File: config.mk
export PLATFORM = ihp-sg13g2
export DESIGN_NAME = alu_status_reader_flat
export DESIGN_NICKNAME = d
export VERILOG_FILES = /design/src/rtl/alu_status_reader_if.sv /design/src/rtl/alu_status_reader.sv /design/src/flat_wrapper.sv
export SDC_FILE = /design/constraint.sdc
export NUM_CORES = 1
export LEC_CHECK = 0
export BUFFER_PORTS_ARGS = -buffer_cell sg13g2_buf_2
export CELL_PAD_IN_SITES_DETAIL_PLACEMENT = 1
export CELL_PAD_IN_SITES_GLOBAL_PLACEMENT = 1
export CORE_MARGIN = 20
export CORE_UTILIZATION = 30
export CTS_CLUSTER_SIZE = 8
export DETAILED_ROUTE_END_ITERATION = 8
export GPL_TIMING_DRIVEN = 1
export HOLD_SLACK_MARGIN = 0.08
export PLACE_DENSITY_LB_ADDON = 0.1
export SKIP_LAST_GASP = 1
export SLEW_MARGIN = 0
export SYNTH_ARGS = -nofsm -noshare
export SYNTH_HDL_FRONTEND = slang
export SYNTH_SLANG_ARGS = --single-unit
File: constraint.sdc
create_clock -name clk -period 5.3 [get_ports clk]
set_input_delay 0.265 -clock clk [delete_from_list [all_inputs] [get_ports clk]]
set_output_delay 0.265 -clock clk [all_outputs]
set_load 0.03 [all_outputs]
File: src/rtl/alu_status_reader_if.sv
// Stream and status bundle between the ALU result producer, the status reader and its consumer.
// Latency: none; this is wiring only.
// Backpressure: carries in_ready/out_ready for the valid/ready handshakes on both sides.
interface alu_status_reader_if #(
    parameter int width = 32,
    parameter int depth = 4
);
    // Producer side: packed {overflow, zero, carry, d}
    logic [width+2:0]         in_word;
    logic                     in_valid;
    logic                     in_ready;

    // Consumer side: unpacked head entry
    logic [width-1:0]         out_d;
    logic                     out_overflow;
    logic                     out_zero;
    logic                     out_carry;
    logic                     out_valid;
    logic                     out_ready;

    // Occupancy and statistics
    logic [$clog2(depth):0]   count;
    logic                     sticky_overflow;
    logic                     sticky_carry;
    logic [7:0]               ovf_count;
    logic                     err_zero;
    logic                     clear_sticky;

    modport slave (
        input  in_word, in_valid, out_ready, clear_sticky,
        output in_ready, out_d, out_overflow, out_zero, out_carry, out_valid,
               count, sticky_overflow, sticky_carry, ovf_count, err_zero
    );

    modport master (
        output in_word, in_valid, out_ready, clear_sticky,
        input  in_ready, out_d, out_overflow, out_zero, out_carry, out_valid,
               count, sticky_overflow, sticky_carry, ovf_count, err_zero
    );
endinterface

File: src/rtl/alu_status_reader.sv
// Buffers packed ALU result/status words in a show-ahead FIFO and tracks sticky flag statistics on pop.
// Latency: a word accepted at edge N is visible on the outputs from edge N (1 cycle input to output).
// Backpressure: in_ready = !full from registered count only; the head is held while out_ready is low.
module alu_status_reader #(
    parameter int width = 32,   // data field width
    parameter int depth = 4     // FIFO entries, power of two, >= 2
) (
    input  logic              clk,
    input  logic              rst,
    alu_status_reader_if.slave bus
);
    localparam int AW = $clog2(depth);
    localparam int CW = AW + 1;
    localparam int WW = width + 3;

    // Storage and pointers
    logic [WW-1:0] mem_q [depth];
    logic [AW-1:0] wr_ptr_q, wr_ptr_d;
    logic [AW-1:0] rd_ptr_q, rd_ptr_d;
    logic [CW-1:0] count_q, count_d;

    // Statistics
    logic          sticky_ovf_q, sticky_ovf_d;
    logic          sticky_carry_q, sticky_carry_d;
    logic [7:0]    ovf_cnt_q, ovf_cnt_d;
    logic          err_zero_q, err_zero_d;

    logic          full, empty, push, pop;
    logic [WW-1:0] head;
    logic [width-1:0] head_d;
    logic          head_ovf, head_zero, head_carry;

    assign full  = (count_q == CW'(depth));
    assign empty = (count_q == '0);
    assign push  = bus.in_valid && !full;
    assign pop   = !empty && bus.out_ready;

    // Show-ahead read: the head entry drives the outputs directly
    assign head       = mem_q[rd_ptr_q];
    assign head_d     = head[width-1:0];
    assign head_carry = head[width];
    assign head_zero  = head[width+1];
    assign head_ovf   = head[width+2];

    assign bus.in_ready        = !full;
    assign bus.out_valid       = !empty;
    assign bus.out_d           = head_d;
    assign bus.out_overflow    = head_ovf;
    assign bus.out_zero        = head_zero;
    assign bus.out_carry       = head_carry;
    assign bus.count           = count_q;
    assign bus.sticky_overflow = sticky_ovf_q;
    assign bus.sticky_carry    = sticky_carry_q;
    assign bus.ovf_count       = ovf_cnt_q;
    assign bus.err_zero        = err_zero_q;

    // Next pointer/occupancy state and statistics; clear is applied before the popped word's events
    always_comb begin
        wr_ptr_d       = wr_ptr_q;
        rd_ptr_d       = rd_ptr_q;
        count_d        = count_q;
        sticky_ovf_d   = sticky_ovf_q;
        sticky_carry_d = sticky_carry_q;
        ovf_cnt_d      = ovf_cnt_q;
        err_zero_d     = err_zero_q;

        if (push) wr_ptr_d = wr_ptr_q + AW'(1);
        if (pop)  rd_ptr_d = rd_ptr_q + AW'(1);

        case ({push, pop})
            2'b10:   count_d = count_q + CW'(1);
            2'b01:   count_d = count_q - CW'(1);
            default: count_d = count_q;
        endcase

        if (bus.clear_sticky) begin
            sticky_ovf_d   = 1'b0;
            sticky_carry_d = 1'b0;
            ovf_cnt_d      = 8'd0;
            err_zero_d     = 1'b0;
        end

        if (pop) begin
            if (head_ovf) begin
                sticky_ovf_d = 1'b1;
                if (ovf_cnt_d != 8'hFF) ovf_cnt_d = ovf_cnt_d + 8'd1;
            end
            if (head_carry) sticky_carry_d = 1'b1;
            if (head_zero != (head_d == '0)) err_zero_d = 1'b1;
        end
    end

    // Entry storage: written at wr_ptr on push, cleared by reset
    always_ff @(posedge clk or posedge rst) begin
        if (rst) begin
            for (int i = 0; i < depth; i++) mem_q[i] <= '0;
        end else if (push) begin
            mem_q[wr_ptr_q] <= bus.in_word;
        end
    end

    // Pointer, occupancy and statistics registers
    always_ff @(posedge clk or posedge rst) begin
        if (rst) begin
            wr_ptr_q       <= '0;
            rd_ptr_q       <= '0;
            count_q        <= '0;
            sticky_ovf_q   <= 1'b0;
            sticky_carry_q <= 1'b0;
            ovf_cnt_q      <= 8'd0;
            err_zero_q     <= 1'b0;
        end else begin
            wr_ptr_q       <= wr_ptr_d;
            rd_ptr_q       <= rd_ptr_d;
            count_q        <= count_d;
            sticky_ovf_q   <= sticky_ovf_d;
            sticky_carry_q <= sticky_carry_d;
            ovf_cnt_q      <= ovf_cnt_d;
            err_zero_q     <= err_zero_d;
        end
    end
endmodule

File: src/flat_wrapper.sv
// flat-port wrapper written by rule: the top's interface ports become plain ports
module alu_status_reader_flat 
#(
    parameter int width = 32,                      
    parameter int depth = 4                                        
)
  (clk, rst, bus_in_word, bus_in_valid, bus_out_ready, bus_clear_sticky, bus_in_ready, bus_out_d, bus_out_overflow, bus_out_zero, bus_out_carry, bus_out_valid, bus_count, bus_sticky_overflow, bus_sticky_carry, bus_ovf_count, bus_err_zero);
  alu_status_reader_if #(.width(width), .depth(depth)) bus_i ();
  input  logic clk;
  input  logic rst;
  input wire logic [$bits(bus_i.in_word)-1:0] bus_in_word;
  input wire logic [$bits(bus_i.in_valid)-1:0] bus_in_valid;
  input wire logic [$bits(bus_i.out_ready)-1:0] bus_out_ready;
  input wire logic [$bits(bus_i.clear_sticky)-1:0] bus_clear_sticky;
  output wire logic [$bits(bus_i.in_ready)-1:0] bus_in_ready;
  output wire logic [$bits(bus_i.out_d)-1:0] bus_out_d;
  output wire logic [$bits(bus_i.out_overflow)-1:0] bus_out_overflow;
  output wire logic [$bits(bus_i.out_zero)-1:0] bus_out_zero;
  output wire logic [$bits(bus_i.out_carry)-1:0] bus_out_carry;
  output wire logic [$bits(bus_i.out_valid)-1:0] bus_out_valid;
  output wire logic [$bits(bus_i.count)-1:0] bus_count;
  output wire logic [$bits(bus_i.sticky_overflow)-1:0] bus_sticky_overflow;
  output wire logic [$bits(bus_i.sticky_carry)-1:0] bus_sticky_carry;
  output wire logic [$bits(bus_i.ovf_count)-1:0] bus_ovf_count;
  output wire logic [$bits(bus_i.err_zero)-1:0] bus_err_zero;
  assign bus_i.in_word = bus_in_word;
  assign bus_i.in_valid = bus_in_valid;
  assign bus_i.out_ready = bus_out_ready;
  assign bus_i.clear_sticky = bus_clear_sticky;
  assign bus_in_ready = bus_i.in_ready;
  assign bus_out_d = bus_i.out_d;
  assign bus_out_overflow = bus_i.out_overflow;
  assign bus_out_zero = bus_i.out_zero;
  assign bus_out_carry = bus_i.out_carry;
  assign bus_out_valid = bus_i.out_valid;
  assign bus_count = bus_i.count;
  assign bus_sticky_overflow = bus_i.sticky_overflow;
  assign bus_sticky_carry = bus_i.sticky_carry;
  assign bus_ovf_count = bus_i.ovf_count;
  assign bus_err_zero = bus_i.err_zero;
  alu_status_reader #(.width(width), .depth(depth)) u_core (.clk(clk), .rst(rst), .bus(bus_i));
endmodule
# == Word-level counts from Yosys, hierarchy flattened ==
# Index checks and enable logic that the tools add are counted.
# W data, S select, Z words.
# totals
out_inout_bits,51
regBits,158
input_bits,40
# op_classes
n_addsub,5
order_cmp,3
bitwise_logic,2
n_reduce_logical,8
n_eq_ne,5
mux,20
# op_table
op,n
$bwmux W140,1
$mux W35,3
$bmux W35 S2,1
$demux W35 S2,1
$logic_not A32 Y1,1
$mux W8,4
$mux W1,9
$add A8 B1 Y8 const B,1
$ne A8 B8 Y1 const B,1
$ge A3 B3 Y1 const B,2
$not A2 Y3,2
$pmux W3 S2,1
$add A2 B1 Y2 const B,2
$add A3 B1 Y3 const B,1
$eq A3 B3 Y1 const B,1
$logic_and A1 B1 Y1,3
$logic_not A3 Y1,1
$lt A3 B1 Y1 const B,1
$sub A3 B1 Y3 const B,1
$eq A2 B1 Y1 const B,1
$eq A2 B2 Y1 const B,1
$logic_not A1 Y1,2
$reduce_bool A2 Y1,1
$ne A1 B1 Y1,1

# == Longest topological paths before layout ==
# Gate-level depths: netlist of the first run.
# depth
ltp_word,8
depth_mapped,8
mapped_depth_nobuf,5

# == Worst setup path after synthesis of the first run ==
# OpenSTA, ideal clock, no wires.
# synth_timing
path_type,reg-to-reg
from,register u_core.rd_ptr_q[0]
to,register u_core.err_zero_q (netlist: u_core.bus.err_zero)
slack_ps,3933
path_stages_with_launch,8
arrival_ps,1248
cell_sequence,dfrbpq_1 -> buf_16 -> buf_2 -> mux4_1 -> nor4_1 -> nand4_1 -> or4_1 -> nand3_1
# synth_via
elab_chain_cells,8
# synth_rtl
element,line,source
from (decl),alu_status_reader.sv:19,"logic [AW-1:0] rd_ptr_q, rd_ptr_d;"
from (signal assigned),alu_status_reader.sv:114,rd_ptr_q <= rd_ptr_d;
$not A2 Y3 (implied by the code),alu_status_reader.sv:39,assign head = mem_q[rd_ptr_q];
$bmux W35 S2,alu_status_reader.sv:39,
$mux W35 (implied by the code) (2 in series),alu_status_reader.sv:39,
net bus_out_d[11],flat_wrapper.sv:16,output wire logic [$bits(bus_i.out_d)-1:0] bus_out_d;
$logic_not A32 Y1,alu_status_reader.sv:89,if (head_zero != (head_d == '0)) err_zero_d = 1'b1;
$ne A1 B1 Y1,alu_status_reader.sv:89,
$mux W1,alu_status_reader.sv:89,
$mux W1,alu_status_reader.sv:83,if (pop) begin
net u_core.err_zero_d,alu_status_reader.sv:26,"logic err_zero_q, err_zero_d;"
to (signal assigned),alu_status_reader.sv:119,err_zero_q <= err_zero_d;
to (decl),alu_status_reader.sv:26,
# The timed path passes the listed nets, and every way through them passes these cells. The select of a mux whose other input is x is not followed.
# A chain may end at the register's enable or synchronous reset.

# == Final worst setup path of the first run ==
# layout_timing
from,register u_core.rd_ptr_q[0]
to,register u_core.err_zero_q (netlist: u_core.bus.err_zero)
# layout_via
elab_chain_cells,8
# layout_rtl
element,line
$not A2 Y3 (implied by the code) *,alu_status_reader.sv:39
$bmux W35 S2 *,alu_status_reader.sv:39
$mux W35 (implied by the code) * (2 in series),alu_status_reader.sv:39
$logic_not A32 Y1,alu_status_reader.sv:89
$ne A1 B1 Y1 *,alu_status_reader.sv:89
$mux W1 *,alu_status_reader.sv:89
$mux W1 *,alu_status_reader.sv:83
net u_core.err_zero_d,alu_status_reader.sv:26
# The timed path passes the listed nets; every way through them passes the cells marked *. The select of a mux whose other input is x is not followed.

==> flow_summary_export.csv, run 1 <==
group,metric,value,unit
sta,rsz0062_at_grt,"false",
logic_synthesis,ys_types,30,
sta,holdWs,0.1109,ns
sta,drv_fanout,1,
setup_path,critical-path-slowest-cell,"buf_1",
sta,slew_viol_final,0,
clock_network,h-tree-depth,5,
logic_synthesis,ys_ff_latch,158,
placed_design,io_buffers,90,
die,ios,91,
setup_path,critPathMaxFanout,8,
route,wl_per_cell,42.51,um
placed_design,dpl_worst_slack,2.992,ns
finish,drive_above_1_share,0.2293,
route,via_per_inst,6.846,
clock_network,cts_tree,"done",
clock_network,cts_root_buf,"buf_8",
sta,setup_viol,0,
route,drt-initial-drc-count,135,
grt,antenna_found_initial,0,
sta,skew,0.004984,ns
route,metal4_length,6,um
sta,min_period_over_period,0.4243,
route,drt-metal2-wl,13400,um
outcome,violations,"fanout limit",
clock_network,cts_setup_buffers,0,
setup_path,path_cells,"buf_1, buf_1, mux4_1, nor4_1, nand4_1, or4_1, nand3_1",
clock_network,cts-resized-gates,0,
route,firstDrtPassIters,4,
run,drv_cap,0,
setup_path,crit_type,"flip-flop to flip-flop",
logic_synthesis,yosysWarnings,1,
sta,setup_tns,0,ns
sta,fin_crit,2.249,ns
logic_synthesis,synth_area_leader_cell,"dfrbpq_1",
finish,area_growth,18.18,%
logic_synthesis,syn_inst,445,
placed_design,dp_hpwl,19680,um
die,die-area,61170,um^2
route,topRoutingLayerUsed,"Metal4",
pwr,power.leakage,1.766,uW
logic_synthesis,yosysSeqAreaShare,0.6003,
sta,worst_pin_slew,0.6116,ns
die,initial_core_util,0.3054,
setup_path,worst_setup_path_start_kind,"flip-flop",
die,core_area,42230,um^2
clock_network,clock-sinks,158,
setup_path,crit_buf_inv,2,
pwr,power_density,370.9,nW/um^2
logic_synthesis,synth_common_cells,"dfrbpq_1 (158), mux2_1 (142), mux4_1 (35)",
setup_path,path_delay_family,"simple AND/OR/NAND/NOR gates",
sta,worst_slack,3.051,ns
finish,seqCellArea,7740,um^2
grt,first_global_vias,4982,
logic_synthesis,syn_area_per_cell,28.98,um^2
die,die_h,247.3,um
grt,grt_max_degree,17,
placed_design,gp_congestion,0.5014,
finish,fin_area,15240,um^2
logic_synthesis,synth_nets,485,
route,routed_wl,26140,um
finish,fillers,2689,
logic_synthesis,yosysMostFrequentCell,"dfrbpq_1",
route,vias,4210,
sta,hold_viol,0,
clock_network,cts_buffers,49,
route,drt_drc_violations_left,0,
route,route.metal3.wl,12740,um
pwr,ir_drop,0.006961,V
logic_synthesis,synth_top_area_frac,0.6003,
finish,multiInputGateArea,4694,um^2
finish,nets,655,
setup_path,endpoint_kind,"flip-flop",
logic_synthesis,netlist_area,12890,um^2
die,die_w,247.3,um
setup_path,cp.required,5.55,ns
finish,diodes,0,
setup_path,worst_path_most_repeated_cell,"buf_1",
outcome,outcome,"finished with violations",
sta,slew_headroom,0.7561,
die,placementRows,54,
setup_path,cp.arrival,2.50,ns
clock_network,clock_path_buffers,3,
logic_synthesis,synth.area.top_cells,"dfrbpq_1 (60%), mux2_1 (20%), mux4_1 (10%)",
hold_path,min_path_type,"input pin to flip-flop",
clock_network,clkLatencyLatePin,0.37,ns
route,postRouteAntennaNets,0,
logic_synthesis,synth_flop_cell,"dfrbpq_1",
clock_network,clkTransAtPathRegs,0.03,ns
grt,grt_pass1_wl,39310,um
placed_design,post_dp_cell_area,13680,um^2
die,taps,0,
grt,globalRouteTotalUtil,0.05776,
grt,gr-total-overflow,0,
sta,maxClockFrequency,444.7,MHz
setup_path,max_stage_delay,0.39,ns
## power breakdown
part / total (uW) / internal (uW) / switching (uW)
Combinational: 1730 / 896 / 838
Clock: 1300 / 895 / 400
Sequential: 2620 / 2410 / 213
## flip-flops by register name, summed over array words and instances, names as in the netlist
name	flops
u_core.wr_ptr_q	2
u_core.bus.count	3
u_core.bus.sticky_overflow	1
u_core.mem_q	140
u_core.bus.err_zero	1
u_core.bus.ovf_count	8
u_core.rd_ptr_q	2
u_core.bus.sticky_carry	1
## metal layers
| layer | global-route usage | up-vias |
|---|---|---|
| Metal4 | 0 | 0 |
| Metal2 | 0.1322 | 2046 |
| Metal3 | 0.1017 | 4 |
| Metal5 | 0 | - |
| Metal1 | - | 2160 |
## cell type report
cell class,count,area share
flip-flops and latches,158,0.5079
repair buffers,147,0.08251
clock inverters,2,0.0007144
multi-input cells,253,0.3080
clock buffers,49,0.09870
inverters,6,0.002143
## cells by family after synthesis
logic type,synth area share
AO/OA/AOI/OAI,0.01463
multiplexers,0.3032
XOR/XNOR,0.01013
AND/OR/NAND/NOR,0.03602
buffers and inverters,0.03574
flip-flops,0.6003
## final timing paths
kind	startpoint	to	slack (ns)	depth (start not counted)
max in group asynchronous	rst	u_core.bus.ovf_count[1]	3.88	7
worst min register to register	u_core.wr_ptr_q[0]	u_core.wr_ptr_q[0]	0.32	1
worst max register to register	u_core.rd_ptr_q[0]	u_core.bus.err_zero	3.05	7
worst min-delay path	bus_in_word[34]	u_core.mem_q[34]	0.11	2
worst max-delay path	u_core.rd_ptr_q[0]	u_core.bus.err_zero	3.05	7
min in group asynchronous	rst	u_core.mem_q[95]	0.25	2
## timing repair
action,CTS,global route
endpoints found under the setup margin,0,0
hold buffers,1,2
hold endpoints to repair,1,3
## through the flow
step                std cells  power, uW    util
CTS                       613       5723  0.3601
global placement          561       4408  0.3238
finish                    615       5652  0.3609
global route              615       5914  0.3609
floorplan                 445       3912       -
detailed placement        561       4410  0.3238
## cells in the final DEF, fill, tap and decap left out, drive strengths merged
master       instances
buf                193
dfrbpq             158
mux2               142
mux4                35
o21ai               10
inv                  8
nor4                 8
nand2                7
nand3                6
a21oi                6
nor2                 5
xor2                 5
nor2b                5
nand4                4
xnor2                4
and2                 3
a21o                 3
dlygate4sd3          3
nand2b               2
nand3b               2
or2                  1
or3                  1
and3                 1
and4                 1
nor3                 1
or4                  1
Power figures use the tool's default switching activity.
==> run 2: changes to the inputs <==
==> constraint.sdc (replaced) <==
create_clock -name clk -period 1.89 [get_ports clk]
set_input_delay 0.0945 -clock clk [delete_from_list [all_inputs] [get_ports clk]]
set_output_delay 0.0945 -clock clk [all_outputs]
set_load 0.03 [all_outputs]
==> flow_summary_export.csv, run 2 (synthesized netlist as in run 1, its figures left out) <==
group,metric,value,unit
outcome,outcome,"finished with violations",
outcome,violations,"fanout limit",
clock_network,cts_tree,"done",
clock_network,clkTransAtPathRegs,0.03,ns
placed_design,gp_congestion,0.5000,
sta,hold_viol,0,
setup_path,worst_path_most_repeated_cell,"buf_4",
clock_network,clock-sinks,158,
finish,drive_above_1_share,0.2470,
placed_design,io_buffers,90,
sta,drv_fanout,1,
sta,setup_viol,0,
sta,setup_tns,0,ns
finish,fin_cells,664,
placed_design,dp_hpwl,20070,um
sta,slew_headroom,0.8139,
finish,final_core_util,0.3791,
pwr,finalPower,15970,uW
sta,maxClockFrequency,616.6,MHz
setup_path,cp.arrival,1.87,ns
hold_path,min_path_type,"input pin to async pin",
sta,min_period_over_period,0.8581,
clock_network,clkLatencyLatePin,0.37,ns
grt,gr-total-overflow,0,
setup_path,path_cells,"buf_4, buf_4, mux4_1, nor4_1, nand4_1, buf_4, or4_1, nand3_1",
die,die-area,61170,um^2
die,placementRows,54,
route,wl_per_cell,40.15,um
clock_network,cts_root_buf,"buf_8",
grt,grt_max_degree,17,
setup_path,crit_type,"flip-flop to flip-flop",
finish,fin_area,16010,um^2
route,postRouteAntennaNets,0,
clock_network,cts_buffers,49,
die,die_h,247.3,um
route,routed_wl,26660,um
sta,fin_crit,1.622,ns
finish,mostFrequentLayoutCells,"dfrbpq_1 (158), mux2_1 (142), buf_2 (105)",
finish,largest_reg_flops,140,
finish,nets,704,
route,vias,4415,
pwr,ir_drop,0.01591,V
finish,diodes,0,
pwr,power_density,997.4,nW/um^2
setup_path,cp.required,2.14,ns
die,ios,91,
finish,final_common_cell,"dfrbpq_1",
finish,regMostFlops,"u_core.mem_q",
clock_network,h-tree-depth,5,
sta,worst_pin_slew,0.4665,ns
route,firstDrtPassIters,4,
grt,antenna_found_initial,0,
placed_design,dp.cells,573,
grt,globalRouteTotalUtil,0.05864,
setup_path,critPathMaxFanout,8,
pwr,power.leakage,1.729,uW
route,via_per_inst,6.649,
sta,slew_viol_final,0,
die,initial_core_util,0.3054,
setup_path,critical-path-slowest-cell,"mux4_1",
die,die_w,247.3,um
setup_path,endpoint_kind,"flip-flop",
grt,first_global_vias,5166,
clock_network,clock_path_buffers,3,
die,core_area,42230,um^2
route,drt_drc_violations_left,0,
sta,rsz0062_at_grt,"false",
setup_path,max_stage_delay,0.28,ns
route,drt-initial-drc-count,121,
grt,grt_pass1_wl,40080,um
sta,skew,0.003957,ns
run,drv_cap,0,
die,taps,0,
placed_design,post_dp_cell_area,13850,um^2
setup_path,worst_setup_path_start_kind,"flip-flop",
finish,area_growth,24.16,%
## run 2: what timing repair did
action,CTS,global route
setup endpoints to repair,0,1
hold buffers,38,0
gates resized for setup,0,0
setup buffers,0,2
endpoints found under the hold margin,153,0
## run 2: per-stage QoR
stage	setup WS, ns	hold slack [ns]
after CTS	0.04657	0.1151
after global routing	0.09294	0.1134
after global placement	0.06797	0.2922
after detailed placement	0.07474	0.3018
after floorplan	0.2166	0.2171
final	0.2682	0.1141
## run 2: area by class of cell
| class | instances | area [um^2] |
|---|---|---|
| sequential | 158 | 7740 |
| inverter | 6 | 34.47 |
| clock buffer | 49 | 1504 |
| multi-input combinational | 253 | 4694 |
| fill | 2664 | 26220 |
| timing repair buffer | 196 | 2027 |
| clock inverter | 2 | 10.89 |
## run 2: power by group
part,total (uW),internal [uW],switching [uW]
clock,3620,2510,1100
combinational,5000,2620,2380
sequential,7350,6750,599
## run 2: final timing paths
| check | slack (ns) | start | cells after the start | end |
|---|---|---|---|---|
| min in group clk | 0.29 | bus_clear_sticky | 3 | u_core.bus.ovf_count[7] |
| max reg2reg | 0.27 | u_core.rd_ptr_q[0] | 8 | u_core.bus.err_zero |
| max in group asynchronous | 1.26 | rst | 5 | u_core.mem_q[21] |
| min | 0.11 | rst | 3 | u_core.mem_q[120] |
| min reg2reg | 0.32 | u_core.mem_q[14] | 1 | u_core.mem_q[14] |
| max | 0.27 | u_core.rd_ptr_q[0] | 8 | u_core.bus.err_zero |
## run 2: metal layers
layer / GRT usage / wire [um] / part of all wire / vias up
Metal3: 0.09969 / 12650 / 0.47 / 10
Metal1: - / - / - / 2264
Metal4: 0 / 42 / 0.0016 / 0
Metal2: 0.1388 / 13970 / 0.52 / 2141
Metal5: 0 / 0 / 0 / -
## run 2: critical path: cells and delay by family (launching register included)
family                 cells  cell delay [ns]
AND/OR/NAND/NOR            4             0.53
buffers and inverters      3             0.49
flip-flops                 1             0.20
multiplexers               1             0.28
==> run 3: changes to the inputs <==
--- a/config.mk
+++ b/config.mk
@@ -5,13 +5,13 @@
 export SDC_FILE = /design/constraint.sdc
 export NUM_CORES = 1
 export LEC_CHECK = 0
-export BUFFER_PORTS_ARGS = -buffer_cell sg13g2_buf_2
 export CELL_PAD_IN_SITES_DETAIL_PLACEMENT = 1
 export CELL_PAD_IN_SITES_GLOBAL_PLACEMENT = 1
-export CORE_MARGIN = 20
+export CORE_MARGIN = 25
 export CORE_UTILIZATION = 30
 export CTS_CLUSTER_SIZE = 8
 export DETAILED_ROUTE_END_ITERATION = 8
+export DONT_BUFFER_PORTS = 1
 export GPL_TIMING_DRIVEN = 1
 export HOLD_SLACK_MARGIN = 0.08
 export PLACE_DENSITY_LB_ADDON = 0.1
==> flow_summary_export.csv, run 3 (synthesized netlist as in run 1, its figures left out) <==
group,metric,value,unit
setup_path,cp.required,2.14,ns
finish,drive_above_1_share,0.1151,
route,drt-metal2-wl,13340,um
grt,grt_pass1_wl,39790,um
die,placementRows,54,
setup_path,path_cells,"buf_2, mux4_1, nor4_1, nand4_1, or4_1, nand3_1",
sta,hold_viol,0,
die,die-area,66220,um^2
route,route.metal3.wl,13220,um
pwr,power_density,1019,nW/um^2
pwr,sw_frac_of_total,0.2584,
placed_design,post_dp_cell_area,13300,um^2
route,firstDrtPassIters,3,
setup_path,reg2regPathDepth,6,
finish,final_common_cell,"dfrbpq_1",
setup_path,cp.arrival,1.94,ns
finish,nets,648,
sta,rsz0062_at_grt,"false",
finish,regMostFlops,"u_core.mem_q",
finish,fin_area,15460,um^2
clock_network,clkLatencyLatePin,0.37,ns
sta,fin_crit,1.691,ns
route,metal4_length,12,um
route,vias,4193,
die,core_area,42230,um^2
pwr,switchingPower,4072,uW
clock_network,cts_setup_buffers,0,
setup_path,worstReg2RegEnd,"u_core.bus.err_zero",
clock_network,cts_root_buf,"buf_8",
route,drt_drc_violations_left,0,
grt,grt_max_degree,17,
finish,area_growth,19.92,%
sta,slew_viol_final,0,
grt,globalRouteTotalUtil,0.05455,
clock_network,clkTransAtPathRegs,0.03,ns
sta,drv_fanout,1,
pwr,pwr-share-clk,0.231,
route,routed_wl,26570,um
setup_path,path_delay_family,"simple AND/OR/NAND/NOR gates",
outcome,outcome,"finished with violations",
sta,min_period_over_period,0.8949,
placed_design,gp_congestion,0.5104,
route,wl_per_cell,43.70,um
sta,setup_viol,0,
hold_path,min_path_cells,2,
hold_path,whs_endpoint,"u_core.mem_q[132]",
sta,skew,0.004746,ns
setup_path,critPathMaxFanout,6,
setup_path,r2r-start,"u_core.rd_ptr_q[0]",
finish,largest_reg_flops,140,
grt,antenna_found_initial,0,
sta,setup_tns,0,ns
die,die_h,257.3,um
placed_design,io_buffers,0,
finish,fillers,2650,
setup_path,endpoint_kind,"flip-flop",
run,drv_cap,0,
hold_path,hold_path.startpoint,"bus_in_word[27]",
finish,diodes,0,
pwr,power.leakage,1.763,uW
setup_path,worst_setup_path_start_kind,"flip-flop",
grt,gr-total-overflow,0,
die,taps,0,
clock_network,clock-sinks,158,
outcome,violations,"fanout limit",
die,ios,91,
clock_network,cts_tree,"done",
clock_network,cts_buffers,49,
setup_path,regToRegSetupSlack,0.20,ns
route,drt-initial-drc-count,116,
placed_design,dp_hpwl,19940,um
hold_path,min_path_type,"input pin to flip-flop",
sta,worst_pin_slew,0.4140,ns
setup_path,crit_type,"flip-flop to flip-flop",
die,die_w,257.3,um
pwr,seq_power_share,0.468,
grt,first_global_vias,4899,
clock_network,h-tree-depth,5,
pwr,power_frac_comb,0.301,
setup_path,critical-path-slowest-cell,"mux4_1",
route,postRouteAntennaNets,0,
die,initial_core_util,0.3054,
pwr,ir_drop,0.006095,V
setup_path,crit_buf_inv,1,
clock_network,clock_path_buffers,3,
setup_path,max_stage_delay,0.29,ns
sta,slew_headroom,0.8349,
pwr,intPower,11680,uW
sta,maxClockFrequency,591.2,MHz
route,via_per_inst,6.896,
finish,mostFrequentLayoutCells,"dfrbpq_1 (158), mux2_1 (142), buf_1 (84)",
## run 3: cell types whose count changed in the layout (fill, tap and decap cells not counted), sizes merged
cell	delta
buf	-57
dlygate4sd3	+1
## run 3: worst max path at each step
| stage | startpoint | end | slack, ns | cells past startpoint |
|---|---|---|---|---|
| final | u_core.rd_ptr_q[0] | u_core.bus.err_zero | 0.20 | 6 |
| after global routing | u_core.rd_ptr_q[0] | u_core.bus.err_zero | 0.005 | 7 |
| after CTS | u_core.rd_ptr_q[0] | u_core.bus.err_zero | 0.08 | 7 |
| after detailed placement | u_core.rd_ptr_q[0] | u_core.bus.err_zero | -0.05 | 7 |
| after global placement | u_core.rd_ptr_q[0] | u_core.bus.err_zero | -0.03 | 7 |
| after floorplan | rst | u_core.bus.count[0] | 0.22 | 1 |
## run 3: through the flow
stage,utilization,setup slack (ns),total power [uW],cells,hold WS [ns]
after floorplan,-,0.2166,10940,445,0.2171
after global placement,0.3150,-0.03310,12190,518,0.1635
after detailed placement,0.3150,-0.05191,12230,518,0.1643
after CTS,0.3662,0.08118,15990,608,0.2502
after global routing,0.3662,0.005010,16520,608,0.2588
final,0.3662,0.1986,15760,608,0.2747
## run 3: final cells by class
cell class | instances | area [um^2] | area share
sequential | 158 | 7740 | 0.5005
multi-input combinational | 253 | 4705 | 0.3042
inverter | 6 | 34.47 | 0.002229
clock inverter | 2 | 10.89 | 0.0007040
clock buffer | 49 | 1504 | 0.09727
timing repair buffer | 140 | 1470 | 0.09504
## run 3: repair_timing
item,4_1_cts,5_1_grt
hold buffers,39,0
gates resized for setup,1,0
endpoints found under the hold margin,159,0
endpoints found under the setup margin,1,0
## run 3: worst reg2reg max path: stages, from the launching register on
cell      delay (ns)
dfrbpq_1        0.28
buf_2           0.25
mux4_1          0.29
nor4_1          0.20
nand4_1         0.29
or4_1           0.22
nand3_1         0.05
## run 3: power by group through the flow
stage	combinational [uW]	clock (uW)	sequential, uW
6_report	4740	3630	7380
5_1_grt	5150	3850	7520
4_1_cts	4900	3690	7410
3_5_place_dp	4790	0	7430
3_3_place_gp	4760	0	7430
2_1_floorplan	3710	0	7230
## run 3: layer usage
metal	up-vias	part of all wire	global-route usage
Metal1	2151	-	-
Metal3	6	0.50	0.09811
Metal5	-	0	0
Metal4	0	0.00045	0
Metal2	2036	0.50	0.1221
